<file path="config.mk">
export PLATFORM = ihp-sg13g2
export DESIGN_NAME = multicycle_control_unit_flat
export DESIGN_NICKNAME = d
export VERILOG_FILES = /design/src/rtl/multicycle_control_unit_if.sv /design/src/rtl/multicycle_control_unit.sv /design/src/flat_wrapper.sv
export SDC_FILE = /design/constraint.sdc
export NUM_CORES = 1
export LEC_CHECK = 0
export ABC_AREA = 1
export BUFFER_PORTS_ARGS = -buffer_cell sg13g2_buf_2
export CAP_MARGIN = 0
export CORE_MARGIN = 22
export CORE_UTILIZATION = 25
export DETAILED_ROUTE_END_ITERATION = 16
export SYNTH_ARGS = -nofsm -noshare
export SYNTH_HDL_FRONTEND = slang
export SYNTH_SLANG_ARGS = --single-unit
</file>
<file path="constraint.sdc">
create_clock -name clk -period 1.8 [get_ports clk]
set_input_delay 0.45 -clock clk [delete_from_list [all_inputs] [get_ports clk]]
set_output_delay 0.45 -clock clk [all_outputs]
set_load 0.02 [all_outputs]
</file>
<file path="src/rtl/multicycle_control_unit_if.sv">
// multicycle_control_unit_if: sequencer inputs, datapath strobes,
// halt status and counters bundled for the control unit.
interface multicycle_control_unit_if #(
  parameter int WORDSIZE = 64
);
  logic [6:0]          opcode;
  logic                mem_ready;
  logic                step_mode;
  logic                step;
  logic                fetch;
  logic                decode;
  logic                execute;
  logic                mem_access;
  logic                writeback;
  logic                rf_write_en;
  logic                dm_write_en;
  logic                pc_write_en;
  logic                finished;
  logic [1:0]          halt_cause;
  logic [WORDSIZE-1:0] cycle_count;
  logic [WORDSIZE-1:0] instret;

  modport master (
    output opcode, mem_ready, step_mode, step,
    input  fetch, decode, execute, mem_access, writeback,
    input  rf_write_en, dm_write_en, pc_write_en,
    input  finished, halt_cause, cycle_count, instret
  );

  modport slave (
    input  opcode, mem_ready, step_mode, step,
    output fetch, decode, execute, mem_access, writeback,
    output rf_write_en, dm_write_en, pc_write_en,
    output finished, halt_cause, cycle_count, instret
  );
endinterface

</file>
<file path="src/rtl/multicycle_control_unit.sv">
// multicycle_control_unit: F/D/E/M/W sequencer with step pause, halt,
// memory-wait timeout and cycle/instret counters.
module multicycle_control_unit #(
  parameter int WORDSIZE         = 64,
  parameter int INSTRUCTION_SIZE = 32,
  parameter int MEM_TIMEOUT      = 15
) (
  input logic clk,
  input logic rst_n,
  multicycle_control_unit_if.slave bus
);
  localparam int OPC_W =
    (INSTRUCTION_SIZE < 7) ? INSTRUCTION_SIZE : 7;
  localparam int WW =
    (MEM_TIMEOUT < 2) ? 1 : $clog2(MEM_TIMEOUT + 1);
  localparam logic [WW-1:0] TO_VAL = WW'(MEM_TIMEOUT);
  localparam bit TO_EN = (MEM_TIMEOUT != 0);

  localparam logic [6:0] OP_LOAD   = 7'b0000011;
  localparam logic [6:0] OP_STORE  = 7'b0100011;
  localparam logic [6:0] OP_IMM    = 7'b0010011;
  localparam logic [6:0] OP_OP     = 7'b0110011;
  localparam logic [6:0] OP_IMM32  = 7'b0011011;
  localparam logic [6:0] OP_OP32   = 7'b0111011;
  localparam logic [6:0] OP_LUI    = 7'b0110111;
  localparam logic [6:0] OP_AUIPC  = 7'b0010111;
  localparam logic [6:0] OP_JAL    = 7'b1101111;
  localparam logic [6:0] OP_JALR   = 7'b1100111;
  localparam logic [6:0] OP_BRANCH = 7'b1100011;
  localparam logic [6:0] OP_SYSTEM = 7'b1110011;

  typedef enum logic [2:0] {
    S_FETCH,
    S_DECODE,
    S_EXEC,
    S_MEM,
    S_WB,
    S_PAUSE,
    S_HALT
  } state_t;

  state_t              r_state;
  state_t              w_next;
  logic [1:0]          r_cause;
  logic [1:0]          w_cause;
  logic [WW-1:0]       r_wait;
  logic [WW-1:0]       w_wait_inc;
  logic                w_waiting;
  logic                w_timeout;
  logic [WORDSIZE-1:0] r_cycle;
  logic [WORDSIZE-1:0] r_instret;
  logic [OPC_W-1:0]    r_opc;
  logic                r_is_mem;
  logic                w_is_mem;
  logic                w_is_alu;
  logic                w_is_sys;
  logic                w_r_store;
  logic                w_r_norf;
  logic                r_fetch;
  logic                r_decode;
  logic                r_exec;
  logic                r_mem;
  logic                r_wb;
  logic                r_rf_we;
  logic                r_dm_we;
  logic                r_pc_we;
  logic                r_fin;

  assign w_wait_inc = r_wait + 1'b1;
  assign w_waiting  = ((r_state == S_FETCH) ||
                       (r_state == S_MEM)) &&
                      !bus.mem_ready;
  assign w_timeout  = TO_EN && (w_wait_inc == TO_VAL);

  assign w_r_store = (r_opc == OPC_W'(OP_STORE));
  assign w_r_norf  = w_r_store ||
                     (r_opc == OPC_W'(OP_BRANCH));

  // classify the live opcode; only consumed while in DECODE
  always_comb begin
    w_is_mem = (bus.opcode == OP_LOAD) ||
               (bus.opcode == OP_STORE);
    w_is_alu = (bus.opcode == OP_IMM)   ||
               (bus.opcode == OP_OP)    ||
               (bus.opcode == OP_IMM32) ||
               (bus.opcode == OP_OP32)  ||
               (bus.opcode == OP_LUI)   ||
               (bus.opcode == OP_AUIPC) ||
               (bus.opcode == OP_JAL)   ||
               (bus.opcode == OP_JALR)  ||
               (bus.opcode == OP_BRANCH);
    w_is_sys = (bus.opcode == OP_SYSTEM);
  end

  // next state and halt cause; mem_ready beats timeout
  always_comb begin
    w_next  = r_state;
    w_cause = r_cause;
    unique case (r_state)
      S_FETCH: begin
        if (bus.mem_ready) begin
          w_next = S_DECODE;
        end else if (w_timeout) begin
          w_next  = S_HALT;
          w_cause = 2'b11;
        end
      end
      S_DECODE: begin
        if (w_is_mem || w_is_alu) begin
          w_next = S_EXEC;
        end else if (w_is_sys) begin
          w_next  = S_HALT;
          w_cause = 2'b01;
        end else begin
          w_next  = S_HALT;
          w_cause = 2'b10;
        end
      end
      S_EXEC: w_next = r_is_mem ? S_MEM : S_WB;
      S_MEM: begin
        if (bus.mem_ready) begin
          w_next = S_WB;
        end else if (w_timeout) begin
          w_next  = S_HALT;
          w_cause = 2'b11;
        end
      end
      S_WB: begin
        w_next = bus.step_mode ? S_PAUSE : S_FETCH;
      end
      S_PAUSE: begin
        if (bus.step || !bus.step_mode) begin
          w_next = S_FETCH;
        end
      end
      S_HALT:  w_next = S_HALT;
      default: w_next = S_HALT;
    endcase
  end

  // state, counters, latched decode and registered strobes
  always_ff @(posedge clk) begin
    if (!rst_n) begin
      r_state   <= S_FETCH;
      r_cause   <= 2'b00;
      r_wait    <= '0;
      r_cycle   <= '0;
      r_instret <= '0;
      r_opc     <= '0;
      r_is_mem  <= 1'b0;
      r_fetch   <= 1'b1;
      r_decode  <= 1'b0;
      r_exec    <= 1'b0;
      r_mem     <= 1'b0;
      r_wb      <= 1'b0;
      r_rf_we   <= 1'b0;
      r_dm_we   <= 1'b0;
      r_pc_we   <= 1'b0;
      r_fin     <= 1'b0;
    end else begin
      r_state <= w_next;
      r_cause <= w_cause;
      if (r_state != S_HALT) begin
        r_cycle <= r_cycle + 1'b1;
      end
      if (r_state == S_WB) begin
        r_instret <= r_instret + 1'b1;
      end
      if (w_waiting) begin
        r_wait <= w_wait_inc;
      end else begin
        r_wait <= '0;
      end
      if (r_state == S_DECODE) begin
        r_opc    <= bus.opcode[OPC_W-1:0];
        r_is_mem <= w_is_mem;
      end
      r_fetch  <= (w_next == S_FETCH);
      r_decode <= (w_next == S_DECODE);
      r_exec   <= (w_next == S_EXEC);
      r_mem    <= (w_next == S_MEM);
      r_wb     <= (w_next == S_WB);
      r_rf_we  <= (w_next == S_WB) && !w_r_norf;
      r_dm_we  <= (w_next == S_MEM) && w_r_store;
      r_pc_we  <= (w_next == S_WB);
      r_fin    <= (w_next == S_HALT);
    end
  end

  assign bus.fetch       = r_fetch;
  assign bus.decode      = r_decode;
  assign bus.execute     = r_exec;
  assign bus.mem_access  = r_mem;
  assign bus.writeback   = r_wb;
  assign bus.rf_write_en = r_rf_we;
  assign bus.dm_write_en = r_dm_we;
  assign bus.pc_write_en = r_pc_we;
  assign bus.finished    = r_fin;
  assign bus.halt_cause  = r_cause;
  assign bus.cycle_count = r_cycle;
  assign bus.instret     = r_instret;
endmodule
</file>
<file path="src/flat_wrapper.sv">
// flat-port wrapper written by rule: the top's interface ports become plain ports
module multicycle_control_unit_flat 
#(
  parameter int WORDSIZE         = 64,
  parameter int INSTRUCTION_SIZE = 32,
  parameter int MEM_TIMEOUT      = 15
)
  (clk, rst_n, bus_opcode, bus_mem_ready, bus_step_mode, bus_step, bus_fetch, bus_decode, bus_execute, bus_mem_access, bus_writeback, bus_rf_write_en, bus_dm_write_en, bus_pc_write_en, bus_finished, bus_halt_cause, bus_cycle_count, bus_instret);
  multicycle_control_unit_if #(.WORDSIZE(WORDSIZE)) bus_i ();
  input logic clk;
  input logic rst_n;
  input wire logic [$bits(bus_i.opcode)-1:0] bus_opcode;
  input wire logic [$bits(bus_i.mem_ready)-1:0] bus_mem_ready;
  input wire logic [$bits(bus_i.step_mode)-1:0] bus_step_mode;
  input wire logic [$bits(bus_i.step)-1:0] bus_step;
  output wire logic [$bits(bus_i.fetch)-1:0] bus_fetch;
  output wire logic [$bits(bus_i.decode)-1:0] bus_decode;
  output wire logic [$bits(bus_i.execute)-1:0] bus_execute;
  output wire logic [$bits(bus_i.mem_access)-1:0] bus_mem_access;
  output wire logic [$bits(bus_i.writeback)-1:0] bus_writeback;
  output wire logic [$bits(bus_i.rf_write_en)-1:0] bus_rf_write_en;
  output wire logic [$bits(bus_i.dm_write_en)-1:0] bus_dm_write_en;
  output wire logic [$bits(bus_i.pc_write_en)-1:0] bus_pc_write_en;
  output wire logic [$bits(bus_i.finished)-1:0] bus_finished;
  output wire logic [$bits(bus_i.halt_cause)-1:0] bus_halt_cause;
  output wire logic [$bits(bus_i.cycle_count)-1:0] bus_cycle_count;
  output wire logic [$bits(bus_i.instret)-1:0] bus_instret;
  assign bus_i.opcode = bus_opcode;
  assign bus_i.mem_ready = bus_mem_ready;
  assign bus_i.step_mode = bus_step_mode;
  assign bus_i.step = bus_step;
  assign bus_fetch = bus_i.fetch;
  assign bus_decode = bus_i.decode;
  assign bus_execute = bus_i.execute;
  assign bus_mem_access = bus_i.mem_access;
  assign bus_writeback = bus_i.writeback;
  assign bus_rf_write_en = bus_i.rf_write_en;
  assign bus_dm_write_en = bus_i.dm_write_en;
  assign bus_pc_write_en = bus_i.pc_write_en;
  assign bus_finished = bus_i.finished;
  assign bus_halt_cause = bus_i.halt_cause;
  assign bus_cycle_count = bus_i.cycle_count;
  assign bus_instret = bus_i.instret;
  multicycle_control_unit #(.WORDSIZE(WORDSIZE), .INSTRUCTION_SIZE(INSTRUCTION_SIZE), .MEM_TIMEOUT(MEM_TIMEOUT)) u_core (.clk(clk), .rst_n(rst_n), .bus(bus_i));
endmodule
</file>
# Word-level counts from Yosys, hierarchy flattened
# Cells that the tools add are included.
# Widths: inputs -> output; s select.
[classes]
bitwise_logic = 0
div = 0
n_eq_ne = 29
n_reduce_logical = 25
order_cmp = 0
shifts = 0
n_mul = 0
add_sub_neg = 3
muxes = 13
[ops]
columns = ["operator", "count"]
rows = [
  ["$add 64x1->64 const B", 2],
  ["$eq 7x6->1 const B", 5],
  ["$eq 7x7->1 const B", 5],
  ["$eq 7x5->1 const B", 3],
  ["$mux 3", 7],
  ["$pmux 3 s6", 1],
  ["$logic_or 1x1->1", 13],
  ["$eq 3x2->1 const B", 4],
  ["$eq 3x3->1 const B", 4],
  ["$mux 2", 4],
  ["$eq 7x2->1 const B", 1],
  ["$eq 3x1->1 const B", 2],
  ["$logic_not 3->1", 2],
  ["$add 4x1->4 const B", 1],
  ["$eq 4x4->1 const B", 1],
  ["$ne 2x2->1 const B", 2],
  ["$pmux 2 s2", 1],
  ["$reduce_and 4->1", 1],
  ["$logic_and 1x1->1", 3],
  ["$logic_not 1->1", 3],
  ["$ne 3x3->1 const B", 1],
  ["$ne 2x1->1 const B", 1],
  ["$reduce_and 2->1", 1],
  ["$reduce_bool 2->1", 1],
  ["$reduce_or 2->1", 1],
]
[totals]
word_cells = 85
latchBits = 0
mem_count = 0
ramBits = 0
romBits = 0
register_bits = 153
output_inout_bits = 139

# Depth between registers and ports, before layout
# Gate-level depths: netlist (run 1).
[depth]
depth_word = 14
mapped_depth = 23
mapped_depth_nobuf = 22

# Worst setup path after synthesis (run 1)
# No wires, ideal clock.
[synth_path]
path_kind = "register to register"
startpoint = "reg u_core.r_cycle[27] (netlist: u_core.bus.cycle_count[27])"
endpoint = "reg u_core.r_cycle[60] (netlist: u_core.bus.cycle_count[60])"
n_path_buf = 0
stages_incl_launch_ff = 13
path_slack_ns = -0.171
setup_ns = 0.119
arrival_time_ns = 1.852
required_ns = 1.681
cell_sequence = "dfrbpq_1 -> inv_2 -> nor4_2 -> nand4_1 -> nor3_2 -> nand4_1 -> nor3_2 -> nand4_1 -> nor3_2 -> nand2_2 -> inv_2 -> a21oi_2 -> nor2_2"
[synth_between]
elab_chain_cells = 1
[synth_rtl]
columns = ["element", "line", "rtl"]
rows = [
  ["from (decl)", "multicycle_control_unit.sv:50", "logic [WORDSIZE-1:0] r_cycle;"],
  ["from (signal assigned)", "multicycle_control_unit.sv:164", "r_cycle <= r_cycle + 1'b1;"],
  ["$add 64x1->64", "multicycle_control_unit.sv:164", ""],
]
# No other way between the ends.
# A chain may end at the register's enable or synchronous reset.

# Worst setup path after layout (run 1)
[layout_path]
startpoint = "reg u_core.r_instret[13] (netlist: u_core.bus.instret[13])"
endpoint = "reg u_core.r_instret[57] (netlist: u_core.bus.instret[57])"
[layout_between]
elab_chain_cells = 1
[layout_rtl]
columns = ["element", "line", "rtl"]
rows = [
  ["from (decl)", "multicycle_control_unit.sv:51", "logic [WORDSIZE-1:0] r_instret;"],
  ["from (signal assigned)", "multicycle_control_unit.sv:167", "r_instret <= r_instret + 1'b1;"],
  ["$add 64x1->64", "multicycle_control_unit.sv:167", ""],
]
# No other way between the ends.

==> results.md, run 1 <==
- The initial core utilization is 25.1%.
- Across the placement rows, the number of tap cells is 0.
- The flip-flop cell with the highest count after synthesis is sg13g2_dfrbpq_1.
- The final route contains 7638 vias.
- The total core area is 0.0550 sq mm.
- The clock drives 153 sinks.
- The cell type with the largest total area after synthesis is sg13g2_dfrbpq_1.
- In this run the power density over the cells is 444 mW/mm^2.
- In this run the register-to-register setup slack is -240 ps.
- 151 I/O pins were placed.
- In this run the number of H-tree levels came out at 5.
- The count of routing violations after the opening detailed-route iteration is 287.
- The worst setup slack after layout is -242 ps.
- The category of cells accounting for the largest share of critical-path delay is simple AND/OR/NAND/NOR gates.
- The number of nets with antenna violations after detailed routing is 0.
- For this run the aggregate overflow at the end of global routing stands at 0.
- The final count of negative-setup-slack endpoints is 43.
- The largest net degree at the start of global routing is 17.
- Clock-pin slew was measured on the worst setup and hold paths at 30 ps.
- The busiest layer in global routing is Metal2.
- The routability congestion estimate from global placement is 0.512.
- Global routing used 9.58% of the available Metal3 tracks.
- The Metal4 track demand over resource is 0.0334%.
- The number of buffers inserted by hold repair at cts is 0.
- Of the available clock period, the critical path in the final layout requires 113%.
- The net count of the finished layout is 1538.
- Adding up every negative setup slack in the final design gives -4520 ps.
- Ranked by total cell area, the synthesized netlist is headed by sg13g2_dfrbpq_1 54%, sg13g2_nor2_1 7.5%, sg13g2_nor3_1 7.0%.
- The floorplan step defined a die boundary enclosing 0.0779 sq mm.
- Of all nets on the critical path, the largest fanout is 3.
- The launch point of the worst reg-to-reg path is u_core.bus.instret[13].
- The count of buffers added on input and output ports is 150.
- The layout-stage area growth over the synthesis result is 47.7%.
- Summed over all cells, the static leakage comes to 2260 nW.
- The cell area after technology mapping is 0.0138 sq mm.
- The number of hold-slack violations in the final timing report was 0.
- TritonCTS built the clock tree.
- STA classifies the critical path endpoint as a flop.
- Among all stages on the critical path, the largest delay is contributed by sg13g2_dfrbpq_2.
- Cells with a size suffix above 1 make up 28.4% of the layout.
- The routed design has 34.9 mm of wire.
- The total non-filler cell area in the finished layout is 0.0204 sq mm.
- The die boundary width is 279 um.
- Timing would allow up to 490 MHz.
- After technology mapping, the gate count stands at 925.
- For this run, the number of Yosys warnings is 1.
- The critical path ends at u_core.bus.instret[57].
- The count of placed standard cells in the final layout, fillers left out is 1535.
- Setup repair after global routing could not meet its margin everywhere.
- Measured against its own limit, the worst slew margin works out to 90.0%.
- The worst setup path is of the flop to flop kind.
- In this run, synthesis produced a sequential element count of 153.
- The library cell appearing most often on the critical path is sg13g2_nor3_2.
- The floorplan has 62 rows.
- After detailed routing, the average wire length per cell comes to 22.8 um.
- The synthesized netlist devotes 7.18% of its cell area to compound gates.
- Counting cells, the worst reg-to-reg path comes to 16.
- The number of pins exceeding their max-slew limit in the final report came to 0.
- Max-cap violations in this run came to 0.
- Clock latency on the worst-skew pair, taken at its later pin, is 370 ps.
- The smallest clock period supported by the final layout is computed as 2040 ps.
- The first global-routing pass estimated 52.4 mm of wire.
- The number of remaining DRC errors is 0.
- The most frequent cell after synthesis is sg13g2_inv_1.
- The arrival time of the worst setup path is 2290 ps.
- In this run, placement finished with an instance count of 1401.
- The routed via count divided by cell count is 4.98.
- The total inserted antenna cells is 0.
- The flow ran to the end, but the final reports show violations.
- In this run the cell area measured after placement is 0.0176 sq mm.
- The wire-length estimate of the detail-placed layout is 26.7 mm.
- The number of global-route vias before repair is 7818.
- The mean instance size in the synthesized netlist is 14.9 sq um.
- From bottom edge to top edge, the die measures 279 um.
- The initial antenna violation count is 0.
- At the pin with the least slew margin, the transition time is 251 ps.
- The checks that failed: fanout limit, setup timing.
- After synthesis, the largest family of logic cells by area is simple AND/OR/NAND/NOR gates.
- Ranked by instance count, the synthesized netlist is headed by 155 x sg13g2_inv_1, 153 x sg13g2_dfrbpq_1, 142 x sg13g2_nor2_1.
- The number of buffer and inverter stages on the critical path is 3.
- The synthesized design devotes to its leading area cell type 54.3% of total area.
- The simple logic cell fraction of the synthesized area is 30.3%.
- In this run the worst setup path begins at u_core.bus.instret[13].
- The number of buffers created by CTS is 49.
- Traced cell by cell, the critical path runs through nand2_2, nor2_2, nand3_1, buf_4, nor3_2, nand4_1, nor3_2, nand4_1, buf_1, nor3_2, nand4_1, buf_4, nor3_2, nand2_1, nand2_1, nor2b_1.
- The classification of the worst-slack hold path is primary input to flop.
- The final-layout worst hold slack is 259 ps.
- IR analysis of the VDD net gives a maximum drop of 5.38 mV.
- Counting instances, the worst hold path has a depth of 3.
- The netlist uses 32 different library cells.
- The clock tree skew after final layout is 4.40 ps.
- The number of iterations in the first detailed-routing pass is 5.
- The source of the worst hold timing path is bus_opcode[5].
- The max-fanout violation count is 1.
- The worst flop-to-flop path endpoint is u_core.bus.instret[57].
- At the worst endpoint, the required time is 2050 ps.
- The longest clock path from root to sink contains 3 buffers.
- The Metal2 usage is 14.3%.
- The overall track demand over capacity in global routing is 5.86%.
- The CTS root buffer is sg13g2_buf_8.
- Measured against the total synthesized area, the mux share comes to 0%.
- The type of origin of the critical path is a flop.
- On the worst path, the slowest cell contributes a delay of 190 ps.
- Summing the areas of all xor and xnor instances in the mapped netlist gives 0.105% of the synthesized area.
- The share of the yosys chip area belonging to registers is 54.3%.
- The path length in cells of the critical path is 16.
- After filler insertion, the fill cell instance count of the layout stands at 3574.
## metrics by stage
| stage | util (%) | power (mW) | setup slack (ps) |
|---|---|---|---|
| 2_1_floorplan | - | 5.03 | -126 |
| 3_3_place_gp | 32.0 | 5.13 | -168 |
| 3_5_place_dp | 32.0 | 5.14 | -274 |
| 4_1_cts | 36.1 | 9.14 | -261 |
| 5_1_grt | 37.1 | 9.36 | -454 |
| 6_report | 37.1 | 9.06 | -242 |
## cell usage in the layout (no fill, tap or decap), types with 2 or more instances in the layout
master           count
sg13g2_nand2_2      34
sg13g2_a21oi_2       8
sg13g2_nand2b_2      2
sg13g2_a21oi_1      57
sg13g2_dfrbpq_2     35
sg13g2_dfrbpq_1    118
sg13g2_o21ai_1      38
sg13g2_buf_1       232
sg13g2_buf_16       16
sg13g2_nor2b_2       9
sg13g2_buf_2       178
sg13g2_nor3_2       44
sg13g2_nor2_2       33
sg13g2_inv_4         4
sg13g2_nor4_2        5
sg13g2_and3_1        5
sg13g2_nand4_1      28
sg13g2_inv_1       142
sg13g2_buf_8        40
sg13g2_nor4_1        4
sg13g2_tiehi       153
sg13g2_nor2b_1      12
sg13g2_a221oi_1      2
sg13g2_nand2b_1      5
sg13g2_nand2_1      80
sg13g2_buf_4         6
sg13g2_and2_1        8
sg13g2_nand3_1      18
sg13g2_inv_2        21
sg13g2_nor3_1       79
sg13g2_nor2_1      114
## report_power, final
| group | switching (mW) | total [mW] | internal (mW) |
|---|---|---|---|
| combinational | 0.252 | 0.374 | 0.122 |
| sequential | 0.0289 | 4.75 | 4.72 |
| clock | 1.26 | 3.94 | 2.67 |
## state kept, by name (all words and copies together), names as in the netlist
| register | count |
|---|---|
| u_core.r_wait | 4 |
| u_core.bus.execute | 1 |
| u_core.bus.cycle_count | 64 |
| u_core.bus.writeback | 1 |
| u_core.bus.finished | 1 |
| u_core.bus.dm_write_en | 1 |
| u_core.r_opc | 7 |
| u_core.bus.instret | 64 |
| u_core.bus.fetch | 1 |
| u_core.bus.decode | 1 |
| u_core.r_state | 3 |
| u_core.bus.mem_access | 1 |
| u_core.r_is_mem | 1 |
| u_core.bus.halt_cause | 2 |
| u_core.bus.rf_write_en | 1 |
## per-layer routing
metal / up-vias / wire length [um]
Metal5: - / 0
Metal3: 101 / 15400
Metal2: 3352 / 19000
Metal4: 2 / 553
Metal1: 4183 / -
## how the worst min path moves through the flow
stage | endpoint | slack (ps)
floorplan | u_core.bus.dm_write_en | 240
global placement | u_core.bus.dm_write_en | 260
detailed placement | u_core.bus.dm_write_en | 260
CTS | u_core.r_opc[5] | 200
global route | u_core.r_opc[5] | 220
finish | u_core.r_opc[5] | 260
## repair_timing
action                     in CTS  in global routing
pin swaps                      24                 49
setup endpoints to repair      43                 77
setup buffers                  75                 40
resized for setup              51                105
## tightest hold or removal path, delay by kind of cell
family,cells,cell delay (ps)
compound gates,1,50
buf+inv,2,90
## cell type report
cell class	instances	area (sq um)	share of cell area (%)
multi-input cells	589	5680	27.9
flip-flops and latches	153	7560	37.1
repair buffers	419	3520	17.3
inverters	161	949	4.65
tie cells	153	1110	5.44
clock inverters	7	38.1	0.187
clock buffers	53	1530	7.52
## logic make-up after synthesis
kind of cell	after synthesis
other	1
DFF	153
xor gates and xnor gates	1
and+or+nand+nor	481
buffers and inverters	182
AOI/OAI and AO/OA	107
No activity file was read; power rests on OpenSTA's default activity.
==> inputs of run 2 (changes only) <==
- CORE_UTILIZATION: 25 -> 31
==> results.md, run 2 (synthesis results as in run 1) <==
- The flow ran to the end, but the final reports show violations.
- The final reports fail on fanout limit, setup timing.
- The most frequent standard cell in the layout excluding fill and tap cells is sg13g2_buf_1.
- The remaining global-route overflow is 0.
- Clock-pin slew was measured on the worst setup and hold paths at 30 ps.
- Of the available clock period, the critical path in the final layout requires 112%.
- For this configuration, the core starts out at a cell density of 31.5%.
- Clock tree synthesis found a total of 153 sinks.
- Measured against its own limit, the worst slew margin works out to 89.7%.
- The number of nets with antenna violations after detailed routing is 0.
- The final-layout worst hold slack is 262 ps.
- The power density over the cells is 448 mW/mm^2.
- For the pin with the worst max-slew slack, the measured transition is 257 ps.
- The post-detailed-placement cell area is 0.0174 sq mm.
- The die height is 255 um.
- The number of remaining DRC errors is 0.
- The worst setup path is of the flop to flop kind.
- The design draws 9.02 mW.
- The worst setup timing slack at the placement stage is -140 ps.
- Setup violations remaining at the end of the flow were counted as 30.
- The maximum VDD drop is 5.53 mV.
- After detailed routing, the average wire length per cell comes to 22.0 um.
- The worst setup slack after layout is -216 ps.
- The sequential cells in the finished layout cover a total of 0.00756 sq mm.
- The cell at the slowest stage of the critical path is sg13g2_dfrbpq_2.
- In this run the core area contains 55 standard-cell rows.
- The placed instance count is 1380.
- Compared with the post-synthesis result, the final layout area differs by 45.8%.
- The max-fanout violation count is 1.
- The detailed router placed 7492 vias in this run.
- The tool flagged a number of max-cap violations equal to 0.
- The leakage power of the design is 1580 nW.
- The capturing element type of the critical path is a flop.
- Summing all non-filler instances in the final layout gives an area of 0.0201 sq mm.
- The number of global-route vias before repair is 7676.
- The tree is rooted in a sg13g2_buf_8.
- The peak clock frequency supported by timing is 496 MHz.
- Summed over all failing endpoints, the final setup total negative slack is -2640 ps.
- The routability congestion estimate from global placement is 0.537.
- The signal on the critical path passes through nand2_2, nor2_2, nand3_1, nor3_2, nand4_1, nor3_2, nand4_1, buf_2, buf_1, nor4_2, nand2_2, buf_1, buf_2, nor2_1, nor2_1, nor3_1.
- The detailed router finished its first iteration with 333 violations.
- The overall track demand over capacity in global routing is 6.64%.
- The latest clock arrival within the worst-skew pair is 370 ps.
- Summed over all nets, the half-perimeter wirelength after detailed placement is 25.0 mm.
- The required time of the worst setup path is 2040 ps.
- Summed over all layers, the routed wires come to 32.9 mm.
- The worst hold path depth is 3.
- The count of placed standard cells in the final layout, fillers left out is 1498.
- The top-level I/O count is 151.
- The buffer depth of the longest clock path is 3.
- The initial antenna violation count is 0.
- Tap insertion was completed with 0 tapcells.
- The number of pins exceeding their max-slew limit in the final report came to 0.
- The layout cell share with drive strength beyond 1 is 28.6%.
- The number of iterations in the first detailed-routing pass is 4.
- STA classifies the critical path startpoint as a flop.
- The die boundary width is 255 um.
- The minimum clock period is 2020 ps.
- The largest net degree at the start of global routing is 17.
- Buffers inserted to repair hold after CTS numbered 0.
- The count of input and output buffers is 150.
- The number of fill cells in the layout is 2663.
- The multi-input logic area is 0.00571 sq mm.
- The number of cell instances on the worst register-to-register path is 16.
- The number of hold-slack violations in the final timing report came to 0.
- For this run, the slowest stage of the critical path takes 190 ps.
- Buffers inserted during clock tree synthesis total 49.
- The repair_antennas step left the layout with diodes totalling 0.
- The total number of H-tree levels is 5.
- The tightest min-delay check is of the primary input to flop type.
- The first global-routing pass estimated 50.8 mm of wire.
- In the routed layout, each cell is associated on average with a via count of 5.00.
- The total core area is 0.0438 sq mm.
- The CTS tree is done.
- The top cell types in the final layout, fill and taps aside, are 204 x sg13g2_buf_1, 172 x sg13g2_buf_2, 153 x sg13g2_tiehi.
- Setup repair after global routing could not meet its margin everywhere.
- The worst-case register-to-register setup slack is -220 ps.
- The final net count is 1501.
- The arrival time of the worst setup path is 2250 ps.
- The clock tree skew after final layout is 7.90 ps.
- At the end of the flow the core is filled with cells to 46.0%.
- The maximum fanout count along the critical path is 3.
- The die covers 0.0651 sq mm.
-- run 2: cell types whose count changed in the layout (fill, tap and decap cells not counted), moves of 3 or more --
| cell | previous run | this run |
|---|---|---|
| sg13g2_a21oi_1 | 57 | 53 |
| sg13g2_a21oi_2 | 8 | 12 |
| sg13g2_buf_1 | 232 | 204 |
| sg13g2_buf_2 | 178 | 172 |
| sg13g2_buf_4 | 6 | 2 |
| sg13g2_nand2_1 | 80 | 85 |
| sg13g2_nand2_2 | 34 | 29 |
| sg13g2_nor2_1 | 114 | 117 |
| sg13g2_nor2_2 | 33 | 30 |
| sg13g2_nor3_1 | 79 | 75 |
| sg13g2_nor3_2 | 44 | 48 |
-- run 2: layout make-up --
type | instances | area share, %
Multi-Input combinational cell | 589 | 28.4
Sequential cell | 153 | 37.5
Inverter | 161 | 4.76
Clock inverter | 7 | 0.189
Tie cell | 153 | 5.52
Timing Repair Buffer | 382 | 16.0
Clock buffer | 53 | 7.61
-- run 2: metal layers --
metal / vias to the layer above / track usage, % / routed length (um)
Metal1: 4101 / - / -
Metal2: 3311 / 16.8 / 18400
Metal3: 80 / 10.5 / 14200
Metal4: 0 / 0 / 339
Metal5: - / 0 / 0
-- run 2: report_power, final --
part           total, mW  switching, mW  internal [mW]
Combinational      0.358          0.244          0.113
Clock               3.91           1.23           2.67
Sequential          4.75         0.0341           4.72
Total               9.02           1.51           7.50
-- run 2: worst max-delay path, delay by kind of cell (launching register included) --
kind / cells / cell delay [ps]
AND/OR/NAND/NOR: 12 / 1330
buffers and inverters: 4 / 360
flip-flops: 1 / 190
-- run 2: final timing paths --
check                              from                endpoint
setup / recovery  u_core.bus.instret[9]  u_core.bus.instret[36]
hold / removal            bus_opcode[5]         u_core.r_opc[5]
setup reg to reg  u_core.bus.instret[9]  u_core.bus.instret[36]
hold reg to reg         u_core.r_opc[6]  u_core.bus.dm_write_en
-- run 2: what timing repair did --
action	in CTS	in global routing
setup buffers	58	26
gates resized for setup	40	117
pin swaps	13	37
setup endpoints to repair	36	77
==> inputs of run 3 (changes only) <==
- CELL_PAD_IN_SITES_DETAIL_PLACEMENT: default -> 1
- CELL_PAD_IN_SITES_GLOBAL_PLACEMENT: default -> 1
- GPL_ROUTABILITY_DRIVEN: default -> 0
- PLACE_DENSITY_LB_ADDON: default -> 0.1
==> results.md, run 3 (synthesis results as in run 1) <==
- The run finished, with violations left.
- The final reports fail on fanout limit, setup timing.
- The max-fanout violation count is 1.
- After the flow finishes, the layout carries non-filler instances totaling 1546.
- The CTS root buffer is sg13g2_buf_8.
- Summed over all failing endpoints, the final setup total negative slack is -2660 ps.
- The number of fill cells in the layout is 3188.
- The design received a total of 0 well taps at floorplan.
- The multi-input logic area is 0.00571 sq mm.
- The number of buffer and inverter stages on the critical path is 5.
- The number of iterations in the first detailed-routing pass is 4.
- The library cell appearing most often on the critical path is sg13g2_nor3_2.
- The routed via count divided by cell count is 4.86.
- The clock tree skew after final layout is 5.57 ps.
- The worst path in the final design needs a cycle of 1950 ps, including I/O delays and setup.
- The worst setup slack after layout is -155 ps.
- The placed instance count is 1391.
- The tool flagged a number of max-cap violations equal to 0.
- The die is 255 um tall.
- The maximum VDD drop is 4.56 mV.
- For this design, the sink count on the clock tree is 153.
- The total inserted antenna cells is 0.
- At the worst endpoint, the arrival time is 2200 ps.
- STA classifies the critical path startpoint as a flop.
- The CTS tree is done.
- 151 I/O pins were placed.
- The routed wire length per instance is 23.1 um.
- The layout-stage area growth over the synthesis result is 48.6%.
- Walking the worst path, the cells encountered are buf_8, inv_8, nor3_2, inv_2, nor3_2, nand4_1, nor3_2, nand4_1, nor3_2, buf_1, nand4_1, buf_2, nor3_2, nand2_2, nand2_2, nor2b_1.
- Dividing total power by cell area gives a power density of 440 mW/mm^2.
- CTS built an H-tree with a depth of 5.
- Along the worst path, the maximum fanout reaches 3.
- The leakage power of the design is 1410 nW.
- The most frequent standard cell in the layout excluding fill and tap cells is sg13g2_buf_1.
- The number of core rows is 55.
- At the end of the flow, the number of nets in the layout was 1551.
- For the pin with the worst max-slew slack, the measured transition is 252 ps.
- The clock reaches the later pin of the worst-skew pair after 370 ps.
- Data on the critical path is required at its endpoint by 2050 ps.
- Hold timing on the final database bottoms out at a slack of 257 ps.
- The number of pins exceeding their max-slew limit in the final report is 0.
- For this run the aggregate overflow at the end of global routing stands at 0.
- The design draws 9.03 mW.
- The wire length of the first global-routing pass is 56.4 mm.
- In the routed design, unresolved DRC markers number 0.
- The capturing element type of the critical path is a flop.
- For this design, the CTS-stage hold fixing added 0 buffers.
- After clock tree synthesis, the clock-pin slew on the worst setup and hold paths is 30 ps.
- The classification of the worst-slack hold path is flop to flop.
- The total routed wirelength is 35.8 mm.
- The slowest stage of the critical path belongs to the cell sg13g2_dfrbpq_2.
- After legalization and detailed placement, the total HPWL measured 27.0 mm.
- The final count of negative-setup-slack endpoints is 38.
- The worst slew margin relative to its limit is 89.9%.
- Entering global routing, the biggest net connects 17 pins.
- The initial core utilization is 31.5%.
- The area of the die is 0.0651 sq mm.
- The number of hold-slack violations in the final timing report is 0.
- The total core area is 0.0438 sq mm.
- The count of vias placed by the detailed router is 7511.
- The delay of the slowest cell on the worst path is 200 ps.
- The number of global-route vias before repair came to 8383.
- The share of the cycle needed by the critical path after routing is 109%.
- Leaving out fill and tap cells, the most frequent cells in the layout are 248 x sg13g2_buf_1, 175 x sg13g2_buf_2, 153 x sg13g2_tiehi.
- The initial antenna violation count is 0.
- Based on the critical path, the design can be clocked at up to 512 MHz.
- Setup repair after global routing could not meet its margin everywhere.
- The count of input and output buffers is 150.
- Timing analysis after detailed placement gives a worst setup slack of -181 ps.
- The register cell area after layout is 0.00756 sq mm.
- The buffer depth of the longest clock path is 3.
- The number of nets with antenna violations after detailed routing is 0.
- The overall track demand over capacity in global routing is 7.44%.
- The layout cell share with drive strength beyond 1 is 28.7%.
- By startpoint and endpoint, the worst setup path is classified as flop to flop.
- On the critical path the largest part of the delay comes from simple AND/OR/NAND/NOR gates.
- The count of routing violations after the opening detailed-route iteration is 222.
- The number of buffers created by CTS is 49.
- From left edge to right edge, the die measures 255 um.
run 3: cell count changes in the layout (fill, tap and decap cells not counted), sizes merged:
cell,delta
buf,+48
run 3: final cells by class:
| type | count | share of cell area, % |
|---|---|---|
| Clock buffer | 51 | 7.40 |
| Sequential cell | 153 | 36.9 |
| Timing Repair Buffer | 432 | 17.6 |
| Tie cell | 153 | 5.41 |
| Clock inverter | 7 | 0.186 |
| Inverter | 161 | 4.71 |
| Multi-Input combinational cell | 589 | 27.8 |
run 3: metal layers:
layer	global-route usage (%)	up-vias	routed length, um
Metal5	0	-	0
Metal1	-	4208	-
Metal4	0	0	284
Metal3	11.5	52	15200
Metal2	19.1	3251	20300
run 3: final timing paths:
kind / start / to / slack, ps / cells after the start
max reg2reg: u_core.r_state[2] / u_core.bus.instret[57] / -150 / 16
max: u_core.r_state[2] / u_core.bus.instret[57] / -150 / 16
min reg2reg: u_core.r_opc[6] / u_core.bus.dm_write_en / 260 / 1
min: u_core.r_opc[6] / u_core.bus.dm_write_en / 260 / 1
run 3: worst register-to-register path: stages (launching register included):
cell	delay [ps]
sg13g2_dfrbpq_2	200
sg13g2_buf_8	80
sg13g2_inv_8	20
sg13g2_nor3_2	110
sg13g2_inv_2	60
sg13g2_nor3_2	120
sg13g2_nand4_1	160
sg13g2_nor3_2	110
sg13g2_nand4_1	190
sg13g2_nor3_2	150
sg13g2_buf_1	100
sg13g2_nand4_1	90
sg13g2_buf_2	120
sg13g2_nor3_2	110
sg13g2_nand2_2	80
sg13g2_nand2_2	30
sg13g2_nor2b_1	80
run 3: where the power goes:
part           switching [mW]  total [mW]  internal, mW
clock                    1.23        3.89          2.66
combinational           0.253       0.383         0.130
sequential             0.0338        4.75          4.72
total                    1.52        9.03          7.51
run 3: what timing repair did:
action                     in CTS  in global routing
pin swaps                      22                 48
setup buffers                 103                 43
gates resized for setup        66                108
setup endpoints to repair      46                 82
run 3: stage by stage:
stage                     cell area, sq um  utilization (%)
after floorplan                      15000                -
after global placement               17500             40.0
after detailed placement             17500             40.0
after CTS                            20100             45.8
after global routing                 20500             46.8
final                                20500             46.8
